--- src/rtl/sys_time_ctrl_if.sv ---
// Control/status bundle between the sync logic and the system time controller.
// The controller takes the slave side; the sync logic or sequencer takes master.
interface sys_time_ctrl_if #(
  parameter int TIME_W = 64
);
  logic              locked;
  logic              set_valid;
  logic [TIME_W-1:0] set_time;
  logic              set_ready;
  logic              evt_arm;
  logic [TIME_W-1:0] evt_time;
  logic              evt_pending;
  logic              evt_fire;
  logic              clr_lock_lost;
  logic [TIME_W-1:0] sys_time;
  logic              running;
  logic              tick;
  logic              lock_lost;

  modport master (
    output locked, set_valid, set_time, evt_arm, evt_time, clr_lock_lost,
    input  set_ready, evt_pending, evt_fire, sys_time, running, tick, lock_lost
  );

  modport slave (
    input  locked, set_valid, set_time, evt_arm, evt_time, clr_lock_lost,
    output set_ready, evt_pending, evt_fire, sys_time, running, tick, lock_lost
  );
endinterface

--- src/rtl/sys_time_ctrl.sv ---
// System time counter controller: lock qualification, time-set handshake,
// periodic tick, one-shot compare event and sticky lock-loss flag.
module sys_time_ctrl #(
  parameter int TIME_W      = 64,
  parameter int PERIOD      = 512,
  parameter int LOCK_CYCLES = 4
) (
  input  logic            clk_i,
  input  logic            rst_i,
  sys_time_ctrl_if.slave  bus
);
  localparam logic [0:0] WAIT_LOCK = 1'b0;
  localparam logic [0:0] RUN       = 1'b1;
  localparam int         TICK_W    = $clog2(PERIOD);
  localparam logic [4:0] LOCK_LAST = 5'(LOCK_CYCLES - 1);

  logic [0:0]        state_q,     state_d;
  logic [4:0]        lock_cnt_q,  lock_cnt_d;
  logic [TIME_W-1:0] time_q,      time_d;
  logic [TIME_W-1:0] cmp_q,       cmp_d;
  logic              pending_q,   pending_d;
  logic              fire_q,      fire_d;
  logic              lock_lost_q, lock_lost_d;
  logic              running_s;
  logic              lost_set_s;

  assign running_s = (state_q == RUN);

  // Lock qualification, time counting/loading and lock-loss detection.
  always_comb begin
    state_d    = state_q;
    lock_cnt_d = lock_cnt_q;
    time_d     = time_q;
    lost_set_s = 1'b0;
    case (state_q)
      WAIT_LOCK: begin
        if (bus.locked) begin
          if (lock_cnt_q == LOCK_LAST) begin
            state_d    = RUN;
            lock_cnt_d = 5'd0;
          end else begin
            lock_cnt_d = lock_cnt_q + 5'd1;
          end
        end else begin
          lock_cnt_d = 5'd0;
        end
      end
      RUN: begin
        if (!bus.locked) begin
          // Freeze time; a set offered on this edge is dropped.
          state_d    = WAIT_LOCK;
          lock_cnt_d = 5'd0;
          lost_set_s = 1'b1;
        end else if (bus.set_valid) begin
          time_d = bus.set_time;
        end else begin
          time_d = time_q + TIME_W'(1);
        end
      end
      default: begin
        state_d    = WAIT_LOCK;
        lock_cnt_d = 5'd0;
      end
    endcase

    if (lost_set_s) begin
      lock_lost_d = 1'b1;
    end else if (bus.clr_lock_lost) begin
      lock_lost_d = 1'b0;
    end else begin
      lock_lost_d = lock_lost_q;
    end
  end

  // Compare event: arm captures the compare value, fire retires the pending event.
  always_comb begin
    fire_d = pending_q && running_s && (time_q >= cmp_q);
    cmp_d  = cmp_q;
    if (bus.evt_arm) begin
      pending_d = 1'b1;
      cmp_d     = bus.evt_time;
    end else if (fire_d) begin
      pending_d = 1'b0;
    end else begin
      pending_d = pending_q;
    end
  end

  // State registers with synchronous reset.
  always_ff @(posedge clk_i) begin
    if (rst_i) begin
      state_q     <= WAIT_LOCK;
      lock_cnt_q  <= 5'd0;
      time_q      <= {TIME_W{1'b0}};
      cmp_q       <= {TIME_W{1'b0}};
      pending_q   <= 1'b0;
      fire_q      <= 1'b0;
      lock_lost_q <= 1'b0;
    end else begin
      state_q     <= state_d;
      lock_cnt_q  <= lock_cnt_d;
      time_q      <= time_d;
      cmp_q       <= cmp_d;
      pending_q   <= pending_d;
      fire_q      <= fire_d;
      lock_lost_q <= lock_lost_d;
    end
  end

  assign bus.sys_time    = time_q;
  assign bus.running     = running_s;
  assign bus.set_ready   = running_s;
  assign bus.evt_pending = pending_q;
  assign bus.evt_fire    = fire_q;
  assign bus.lock_lost   = lock_lost_q;
  assign bus.tick        = running_s && (time_q[TICK_W-1:0] == {TICK_W{1'b0}});
endmodule

--- src/flat_wrapper.sv ---
// flat-port wrapper written by rule: the top's interface ports become plain ports
module sys_time_ctrl_flat 
#(
  parameter int TIME_W      = 64,
  parameter int PERIOD      = 512,
  parameter int LOCK_CYCLES = 4
)
  (clk_i, rst_i, bus_locked, bus_set_valid, bus_set_time, bus_evt_arm, bus_evt_time, bus_clr_lock_lost, bus_set_ready, bus_evt_pending, bus_evt_fire, bus_sys_time, bus_running, bus_tick, bus_lock_lost);
  sys_time_ctrl_if #(.TIME_W(TIME_W)) bus_i ();
  input  logic clk_i;
  input  logic rst_i;
  input wire logic [$bits(bus_i.locked)-1:0] bus_locked;
  input wire logic [$bits(bus_i.set_valid)-1:0] bus_set_valid;
  input wire logic [$bits(bus_i.set_time)-1:0] bus_set_time;
  input wire logic [$bits(bus_i.evt_arm)-1:0] bus_evt_arm;
  input wire logic [$bits(bus_i.evt_time)-1:0] bus_evt_time;
  input wire logic [$bits(bus_i.clr_lock_lost)-1:0] bus_clr_lock_lost;
  output wire logic [$bits(bus_i.set_ready)-1:0] bus_set_ready;
  output wire logic [$bits(bus_i.evt_pending)-1:0] bus_evt_pending;
  output wire logic [$bits(bus_i.evt_fire)-1:0] bus_evt_fire;
  output wire logic [$bits(bus_i.sys_time)-1:0] bus_sys_time;
  output wire logic [$bits(bus_i.running)-1:0] bus_running;
  output wire logic [$bits(bus_i.tick)-1:0] bus_tick;
  output wire logic [$bits(bus_i.lock_lost)-1:0] bus_lock_lost;
  assign bus_i.locked = bus_locked;
  assign bus_i.set_valid = bus_set_valid;
  assign bus_i.set_time = bus_set_time;
  assign bus_i.evt_arm = bus_evt_arm;
  assign bus_i.evt_time = bus_evt_time;
  assign bus_i.clr_lock_lost = bus_clr_lock_lost;
  assign bus_set_ready = bus_i.set_ready;
  assign bus_evt_pending = bus_i.evt_pending;
  assign bus_evt_fire = bus_i.evt_fire;
  assign bus_sys_time = bus_i.sys_time;
  assign bus_running = bus_i.running;
  assign bus_tick = bus_i.tick;
  assign bus_lock_lost = bus_i.lock_lost;
  sys_time_ctrl #(.TIME_W(TIME_W), .PERIOD(PERIOD), .LOCK_CYCLES(LOCK_CYCLES)) u_core (.clk_i(clk_i), .rst_i(rst_i), .bus(bus_i));
endmodule
--- config.mk ---
export PLATFORM = asap7
export DESIGN_NAME = sys_time_ctrl_flat
export DESIGN_NICKNAME = d
export VERILOG_FILES = /design/src/rtl/sys_time_ctrl_if.sv /design/src/rtl/sys_time_ctrl.sv /design/src/flat_wrapper.sv
export SDC_FILE = /design/constraint.sdc
export NUM_CORES = 1
export LEC_CHECK = 0
export ABC_AREA = 1
export BUFFER_PORTS_ARGS = -buffer_cell BUFx3_ASAP7_75t_R
export CORE_UTILIZATION = 35
export CORNER = BC
export DETAILED_ROUTE_END_ITERATION = 8
export SLEW_MARGIN = 30
export SYNTH_ARGS = -nofsm -noshare
export SYNTH_HDL_FRONTEND = slang
export SYNTH_SLANG_ARGS = --single-unit
--- constraint.sdc ---
# times in ps, capacitances in fF
create_clock -name clk_i -period 395 [get_ports clk_i]
set_input_delay 79 -clock clk_i [delete_from_list [all_inputs] [get_ports clk_i]]
set_output_delay 79 -clock clk_i [all_outputs]
set_load 1 [all_outputs]
# ---- Yosys cells after proc, flatten, opt, wreduce, memory -nomap -nowiden
# Index checks and enable logic that the tools add are counted.
dict set report classes {
  n_addsub 2
  magnitude_cmp 1
  n_eq_ne 2
  mux 15
  n_bitwise 1
  n_reduce_logical 7
}
# op n
set ops {}
lappend ops {{adder 64 x 1 -> 64 bit (second input constant)} 1}
lappend ops {{greater-or-equal comparator 64 bit} 1}
lappend ops {{2-to-1 mux 64 bit} 1}
lappend ops {{2-to-1 mux 5 bit} 3}
lappend ops {{one-hot mux 5 bit (2 select lines)} 1}
lappend ops {{zero test 9 bit} 1}
lappend ops {{2-to-1 mux 1 bit} 9}
lappend ops {{adder 5 x 1 -> 5 bit (second input constant)} 1}
lappend ops {{equality test 5 x 2 -> 1 bit (second input constant)} 1}
lappend ops {{nonzero test 2 bit} 2}
lappend ops {{logical AND 1 bit} 3}
lappend ops {{inequality test 2 bit (second input constant)} 1}
lappend ops {{one-hot mux 1 bit (2 select lines)} 1}
lappend ops {{AND reduction 2 bit} 1}
lappend ops {{inverter 1 bit} 1}
dict set report totals {
  register_bits 137
  inputBits 134
  output_inout_bits 70
  word_cells 35
}

# ---- Longest topological paths before layout
# Gate-level depths: netlist (run 1).
dict set report logic_depth {
  word_depth 4
  depth_mapped 14
  ltp_nobuf 13
}

# ---- Least setup slack after synthesis (run 1)
# Ideal clock, no wire load.
dict set report synth_timing {
  kind {flip-flop to flip-flop}
  from {register u_core.time_q[0], in the netlist u_core.bus.sys_time[0]}
  to {register u_core.time_q[48], in the netlist u_core.bus.sys_time[48]}
  setup_time_ps 11.6
  arrival_ps 231.6
  t_required_ps 383.4
  slack_ps 151.8
  path_stages_with_launch 13
  path_buffers 0
  period_less_slack_ps 243.2
  path_cell_list {DFFHQNx1 NOR2x2 NAND2x2 NOR2x2 NAND2x2 INVx4 NAND2x2 NOR2x2 NAND3x2 NOR2x2 AND2x2 OAI21x1 AOI21x1}
}
dict set report synth_between {
  elab_chain_cells 2
}
# element line_no
set synth_lines {}
lappend synth_lines {{from (decl)} sys_time_ctrl.sv:19} ;# logic [TIME_W-1:0] time_q, time_d;
lappend synth_lines {{from (signal assigned)} sys_time_ctrl.sv:94} ;# time_q <= {TIME_W{1'b0}};
lappend synth_lines {{from (signal assigned)} sys_time_ctrl.sv:102} ;# time_q <= time_d;
lappend synth_lines {{adder 64 x 1 -> 64 bit} sys_time_ctrl.sv:57} ;# time_d = time_q + TIME_W'(1);
lappend synth_lines {{2-to-1 mux 64 bit} sys_time_ctrl.sv:54} ;# end else if (bus.set_valid) begin
# Every way passes these cells.
# A chain may end at the register's enable or synchronous reset.

# ---- Worst setup path after layout (run 1)
dict set report layout_timing {
  from {register u_core.state_q, in the netlist u_core.bus.running}
  to {output bus_set_ready}
}
# element line_no
set layout_rtl {}
lappend layout_rtl {{from (decl)} sys_time_ctrl.sv:17} ;# logic [0:0] state_q, state_d;
lappend layout_rtl {{from (signal assigned)} sys_time_ctrl.sv:100} ;# state_q <= state_d;
lappend layout_rtl {{to (decl)} flat_wrapper.sv:18} ;# output wire logic [$bits(bus_i.set_ready)-1:0] bus_set_ready;
# No word-level cell between the ends.

==> results of run 1 <==
-- where the power goes --
part | total (mW) | internal, mW | switching, mW
clock | 0.610 | 0.347 | 0.263
combinational | 0.199 | 0.106 | 0.0931
sequential | 0.560 | 0.541 | 0.0189
total | 1.37 | 0.994 | 0.375
-- worst reg2reg max path: stages, from the launching register on --
cell      delay (ps)
DFFHQNx1          58
NOR2x2            21
NAND2x2           21
NOR2x2            18
NAND2x2           15
INVx4             10
NAND2x2           23
NOR2x2            28
NAND3x2           27
OAI21x1           12
NAND2x1           11
OAI21x1           11
AOI21x1            9
-- final cells by class --
type / instances / area [sq um] / area share
Multi-Input combinational cell: 868 / 93.33 / 0.5507
Sequential cell: 137 / 39.95 / 0.2357
Timing Repair Buffer: 218 / 19.54 / 0.1153
Inverter: 136 / 6.167 / 0.03639
Clock buffer: 20 / 4.476 / 0.02641
Tap cell: 150 / 4.374 / 0.02581
Clock inverter: 12 / 1.633 / 0.009636
-- metrics by stage --
stage | power, mW | cell area [sq um] | utilization | setup slack (ps)
final | 1.369 | 169.5 | 0.4111 | 91.92
after global routing | 1.405 | 169.5 | 0.4111 | 79.84
after CTS | 1.377 | 169.1 | 0.4103 | 79.92
after detailed placement | 0.7746 | 163.0 | 0.3955 | 116.4
after global placement | 0.7740 | 163.0 | 0.3955 | 117.6
after floorplan | 0.7176 | 146.0 | - | 151.8
-- synth_stat cells, types with 9 or more instances --
library cell | n | area (sq um)
DFFHQNx1 | 137 | 39.95
NAND2x1 | 135 | 11.81
INVx1 | 126 | 5.511
OA21x2 | 116 | 11.84
NOR2x1 | 105 | 9.185
AO21x1 | 98 | 8.573
BUFx2 | 81 | 5.905
AOI21x1 | 79 | 9.215
OAI21x1 | 75 | 8.748
XNOR2x2 | 41 | 6.576
OA211x2 | 39 | 4.549
AND2x2 | 37 | 3.237
XOR2x2 | 36 | 5.774
AND3x1 | 25 | 2.187
MAJx2 | 13 | 1.706
NAND3x1 | 12 | 1.925
INVx2 | 9 | 0.5249
NOR3x1 | 9 | 1.443
-- registers in the layout (all words and copies together) (netlist names) --
signal                  flops
u_core.bus.running          1
u_core.bus.evt_fire         1
u_core.bus.sys_time        64
u_core.bus.evt_pending      1
u_core.bus.lock_lost        1
u_core.lock_cnt_q           5
u_core.cmp_q               64
-- cell families after synthesis --
group | after synthesis | synth area share
flops | 137 | 0.2736
buf+inv | 224 | 0.08776
compound gates | 421 | 0.3086
fa+ha+maj | 13 | 0.01168
simple gates | 356 | 0.2326
xor+xnor | 78 | 0.08576
-- layer usage --
layer | track usage | wire (um) | up-vias
M4 | 0.02980 | 271 | 129
M6 | 0 | 0 | 0
M7 | 0 | 0 | -
M2 | 0.2060 | 1527 | 6042
M1 | - | - | 4357
M5 | 0.02066 | 104 | 0
M3 | 0.1812 | 1803 | 531
-- path summary, 6_finish.rpt --
kind / startpoint / to / slack (ps) / depth (start not counted)
worst max-delay path: u_core.bus.running / bus_set_ready / 92 / 3
worst min-delay path: bus_evt_time[14] / u_core.cmp_q[14] / 26 / 2
worst min register to register: u_core.lock_cnt_q[3] / u_core.lock_cnt_q[3] / 47 / 1
worst max register to register: u_core.bus.sys_time[1] / u_core.bus.sys_time[56] / 115 / 12
==> results.txt, run 1 <==
status = finished, final reports clean
clk_skew = 5.650 ps
Routed wire per std cell = 2.405 um
Setup Fix Bufs, Post-CTS = 0
clk root buf = BUFx4
Cell Pwr Density = 8079 nW/um^2
1st-pass router iterations = 4
GR Overflow Total = 0
synthesized area = 146.0 sq um
Crit path largest cell delay = 55 ps
most frequent cells in the layout = BUFx3 (213), DFFHQNx1 (137), NAND2x1 (135)
Worst Hold Class = in2reg
setup TNS = 0 ps
Chip Height = 22.43 um
synth warn = 1
max-slew violation total from the final report = 0
Slew @ Worst Pin = 187.0 ps
Longest Clk Path Bufs = 2
Die Area = 502.9 sq um
Max Cap Viol = 0
placed insts = 1508
worst path cell trace = INVx1 > BUFx3 > BUFx3
largest net degree at the start of global routing = 74
Max-slew headroom = 0.4156
Final GP Congestion = 0.5488
Avg Vias per Cell = 7.177
Crit-path slowest cell = DFFHQNx1
Filler cells = 2134
Vias = 11.06k
CP arrival = 224 ps
CP top delay family = buffers and inverters
syn_nets = 1363
CTS buffer count = 17
top_reg_cell synth = DFFHQNx1
Core Area = 412.3 sq um
Buf/Inv on CP = 3
final WL = 3706 um
Final period util = 0.7673
sequential area share after synthesis = 0.2736
H-tree depth = 4
endpoint class of the critical path = output pin
num rows = 75
syn avg cell area = 0.1188 sq um
flops & latches, synth = 137
Layout area overhead = 16.04%
clock tree sinks = 137
layout cell share with drive strength beyond 1 = 0.4019
Final Critical Period = 303.1 ps
gr usage total = 0.08995
startpoint types = flip-flop
clock latency on the worst-skew pair = 67 ps
hold_buf cts = 0
Min Hold Slack = 25.57 ps
Distinct cells, synth = 42
1st-iter DRT viols = 174
critical path's most frequent cell = BUFx3
commonest non-fill, non-tap cell in the layout = BUFx3
first-pass GRT wire length = 5649 um
CTS tree = built
post-DP HPWL = 2764 um
Synth async-reset ratio = 0
initial core utilization = 0.3542
Port Buffers = 203
endpoints failing hold = 0
RSZ-0062 raised after global routing = false
fin nets = 1512
maximum VDD drop = 3.144 mV
vias in the first global route = 10.35k
post_cts resized = 0
final setup fails = 0
WS Path Type = reg2out
post-detailed-route count of antenna-violating nets = 0
# DRC = 0
Ant. Diodes = 0
Ports = 204
non-filler cells, final = 1541
CP Data Required Time = 316 ps
Leak = 114.1 nW
Post-Syn Instances = 1229
Reg clk slew, reported paths = 14 ps
Die W = 22.43 um
Crit Path Max Fanout = 54
fmax = 3299 MHz
Power figures use the tool's default switching activity.
==> inputs of run 2 (changes only) <==
clock period = 305 ps   (was 395 ps; I/O delays follow)
==> run 2 against run 1 <==
Clock-buffer cell count up 9. Critical path type unchanged. Global-route usage up 0.18 points. Sequential power up 30%. Highest routed layer unchanged. Clock power up 53%. First-iteration DRC count down 4.6%.
==> results.txt, run 2 (same netlist as run 1, synthesis figures left out) <==
status = finished, final reports clean
Cell Area, Placed = 164.4 sq um
Crit Path Max Fanout = 5
Worst Hold Class = in2reg
1st-iter DRT viols = 166
Leak = 116.5 nW
RSZ-0062 raised after global routing = false
endpoint class of the critical path = output pin
most frequent cells in the layout = BUFx3 (225), DFFHQNx1 (137), NAND2x1 (135)
endpoints failing hold = 0
Chip Height = 22.43 um
Reg clk slew, reported paths = 14 ps
WS Path Type = reg2out
Layout area overhead = 17.30%
Die W = 22.43 um
Vias = 11.16k
clk root buf = BUFx4
fmax = 3511 MHz
post_cts resized = 0
Cell Pwr Density = 11220 nW/um^2
# DRC = 0
post-detailed-route count of antenna-violating nets = 0
design area = 171.3 sq um
CP arrival = 224 ps
H-tree depth = 4
startpoint types = flip-flop
Final GP Congestion = 0.5427
first-pass GRT wire length = 5763 um
clock tree sinks = 137
Max-slew headroom = 0.5273
Routed wire per std cell = 2.440 um
CTS tree = built
Final Critical Period = 284.8 ps
CP Data Required Time = 244 ps
Port Buffers = 203
GR Overflow Total = 0
setup TNS = 0 ps
final WL = 3792 um
Die Area = 502.9 sq um
Final period util = 0.9339
Avg Vias per Cell = 7.184
max-slew violation total from the final report = 0
Setup Fix Bufs, Post-CTS = 0
post-DP HPWL = 2855 um
commonest non-fill, non-tap cell in the layout = BUFx3
Ant. Diodes = 0
final setup fails = 0
Max Cap Viol = 0
vias in the first global route = 10.68k
layout cell share with drive strength beyond 1 = 0.4074
Longest Clk Path Bufs = 2
1st-pass router iterations = 3
maximum VDD drop = 4.865 mV
hold_buf cts = 0
Ports = 204
initial core utilization = 0.3542
CTS buffer count = 17
clock latency on the worst-skew pair = 66 ps
Slew @ Worst Pin = 151.2 ps
overall power = 1.921 mW
gr usage total = 0.09173
Core Area = 412.3 sq um
clk_skew = 4.805 ps
largest net degree at the start of global routing = 66
fin nets = 1525
num rows = 75
==> run 2: layout make-up <==
cell class	instances	area [sq um]
flip-flops and latches	137	39.95
fillers	2116	240.9
clock inverters	3	0.2479
well taps	150	4.374
multi-input cells	868	93.33
repair buffers	231	20.56
clock buffers	29	6.678
inverters	136	6.167
==> run 2: worst paths after layout <==
kind,to,slack [ps],cells past startpoint,from
hold / removal,u_core.cmp_q[14],8,2,bus_evt_time[14]
setup reg to reg,u_core.bus.sys_time[48],34,12,u_core.bus.sys_time[0]
hold reg to reg,u_core.bus.sys_time[61],46,2,u_core.bus.sys_time[61]
setup / recovery,bus_tick,20,5,u_core.bus.sys_time[1]
==> run 2: metrics by stage <==
step / hold slack (ps) / utilization / worst slack, ps / instances
global route: 3.256 / 0.4155 / 11.65 / 1554
finish: 8.148 / 0.4155 / 20.16 / 1554
floorplan: 44.35 / - / 61.79 / 1229
CTS: 4.369 / 0.4155 / 17.67 / 1554
global placement: 45.36 / 0.3987 / 39.14 / 1522
detailed placement: 45.56 / 0.3987 / 35.13 / 1522
==> run 2: metal layers <==
layer  share of wire  wire length, um  track usage  vias up
M7                 0                0            0        -
M6                 0                0            0        0
M5             0.029              111      0.02201        0
M4             0.084              318      0.03180      134
M3              0.48             1827       0.1862      593
M2              0.40             1534       0.2061     6054
M1                 -                -            -     4383
==> run 2: critical path: stages, from the launching register on <==
cell and delay (ps):
DFFHQNx1 46, BUFx3 21, AND2x2 17, AND5x1 29, AND5x1 30, BUFx3 14
==> run 2: power by group <==
group / total [mW] / switching, mW / leakage (nW) / internal [mW]
registers: 0.726 / 0.0246 / 22.3 / 0.701
logic: 0.259 / 0.122 / 87.6 / 0.137
clock network: 0.936 / 0.309 / 6.66 / 0.627
total: 1.92 / 0.456 / 117 / 1.47
==> inputs of run 3 (changes only) <==
clock period = 290 ps   (was 305 ps; I/O delays follow)
==> run 3 against run 2 <==
Sequential share of layout area about the same. Highest routed layer unchanged. Routed wire length decreased by 0.45%. Worst hold slack worse by 1.7 ps. Clock skew shrank 0.74 ps. Utilization is 0.078 points lower. Power is 4.7% lower. Clock-buffer cell count is the same. Via count down 0.12%.
==> results.txt, run 3 (same netlist as run 1, synthesis figures left out) <==
fmax = 3580 MHz
Layout area overhead = 17.08%
1st-pass router iterations = 3
Die W = 22.43 um
post-DP HPWL = 2858 um
Final period util = 0.9632
CP Data Required Time = 232 ps
WS Path Type = reg2out
overall power = 1.831 mW
Slew @ Worst Pin = 134.9 ps
vias in the first global route = 10.63k
Clock Power Share = 0.433
Port Buffers = 203
CP top delay family = simple AND/OR/NAND/NOR gates
switching part of the total = 0.2495
Max Cap Viol = 0
setup TNS = 0 ps
Worst Hold Class = in2reg
post-detailed-route count of antenna-violating nets = 0
endpoint class of the critical path = output pin
maximum VDD drop = 4.136 mV
clock latency on the worst-skew pair = 65 ps
clk_skew = 4.060 ps
CP arrival = 221 ps
Min Hold Slack = 6.462 ps
gr usage total = 0.09092
largest net degree at the start of global routing = 55
Leak = 116.7 nW
Cell Pwr Density = 10710 nW/um^2
Chip Height = 22.43 um
# DRC = 0
Crit path largest cell delay = 46 ps
placed insts = 1529
H-tree depth = 4
Final GP Congestion = 0.5495
clk root buf = BUFx4
Avg Vias per Cell = 7.139
Ports = 204
Filler cells = 2104
fin nets = 1533
final setup fails = 0
Final Critical Period = 279.3 ps
Reg clk slew, reported paths = 13 ps
initial core utilization = 0.3542
1st-iter DRT viols = 198
Longest Clk Path Bufs = 2
Vias = 11.15k
Crit Path Max Fanout = 5
Core Area = 412.3 sq um
max-slew violation total from the final report = 0
Psw = 0.4569 mW
endpoints failing hold = 0
clock tree sinks = 137
Buf/Inv on CP = 2
Die Area = 502.9 sq um
CTS buffer count = 17
Gate power share = 0.150
RSZ-0062 raised after global routing = false
Crit-path slowest cell = DFFHQNx1
commonest non-fill, non-tap cell in the layout = BUFx3
Routed wire per std cell = 2.417 um
first-pass GRT wire length = 5717 um
Seq pwr share = 0.417
worst path cell trace = BUFx3 > AND2x2 > AND5x1 > AND5x1 > BUFx3
Max-slew headroom = 0.5783
num rows = 75
startpoint types = flip-flop
Pint = 1.374 mW
most frequent cells in the layout = BUFx3 (228), DFFHQNx1 (137), NAND2x1 (135)
Ant. Diodes = 0
layout cell share with drive strength beyond 1 = 0.4108
final WL = 3775 um
CTS tree = built
non-filler cells, final = 1562
status = finished, final reports clean
GR Overflow Total = 0
run 3: cell types whose count changed in the layout (fill, tap and decap cells not counted), sizes merged:
cell	before	now
BUF	260	268
run 3: power groups by stage:
stage          logic, mW  clock network [mW]  registers [mW]
2_1_floorplan      0.196                   0           0.782
3_3_place_gp       0.274                   0           0.785
3_5_place_dp       0.275                   0           0.785
4_1_cts            0.276               0.805           0.764
5_1_grt            0.288               0.829           0.765
6_report           0.275               0.793           0.764
run 3: layout make-up:
class | instances | area (sq um) | area share
multi-input cells | 868 | 93.33 | 0.5458
clock inverters | 3 | 0.2479 | 0.001450
clock buffers | 29 | 5.176 | 0.03027
inverters | 136 | 6.167 | 0.03607
repair buffers | 239 | 21.74 | 0.1271
well taps | 150 | 4.374 | 0.02558
flip-flops and latches | 137 | 39.95 | 0.2336
run 3: repair_timing:
item                                   4_1_cts  5_1_grt
setup endpoints to repair                    0        2
endpoints found under the hold margin        0        1
setup buffers                                0        0
hold buffers                                 0        1
gates resized for setup                      0        2
run 3: layer usage:
metal | wire length (um) | vias up | global-route usage
M7 | 0 | - | 0
M2 | 1556 | 6077 | 0.2078
M6 | 0 | 0 | 0
M3 | 1810 | 551 | 0.1818
M4 | 304 | 124 | 0.03203
M1 | - | 4399 | -
M5 | 104 | 0 | 0.02121
run 3: path summary, 6_finish.rpt:
| check | to | cells past startpoint | slack [ps] | startpoint |
|---|---|---|---|---|
| hold reg to reg | u_core.bus.sys_time[61] | 2 | 47 | u_core.bus.sys_time[61] |
| setup / recovery | bus_tick | 5 | 11 | u_core.bus.sys_time[1] |
| hold / removal | u_core.cmp_q[1] | 2 | 6 | bus_evt_time[1] |
| setup reg to reg | u_core.bus.sys_time[34] | 11 | 33 | u_core.bus.sys_time[1] |
run 3: through the flow:
stage | utilization | cell area, sq um | worst slack [ps]
after global routing | 0.4147 | 171.0 | 1.055
after global placement | 0.4013 | 165.5 | 36.16
after floorplan | - | 146.0 | 46.79
after detailed placement | 0.4013 | 165.5 | 32.31
after CTS | 0.4145 | 170.9 | 2.544
final | 0.4147 | 171.0 | 10.67
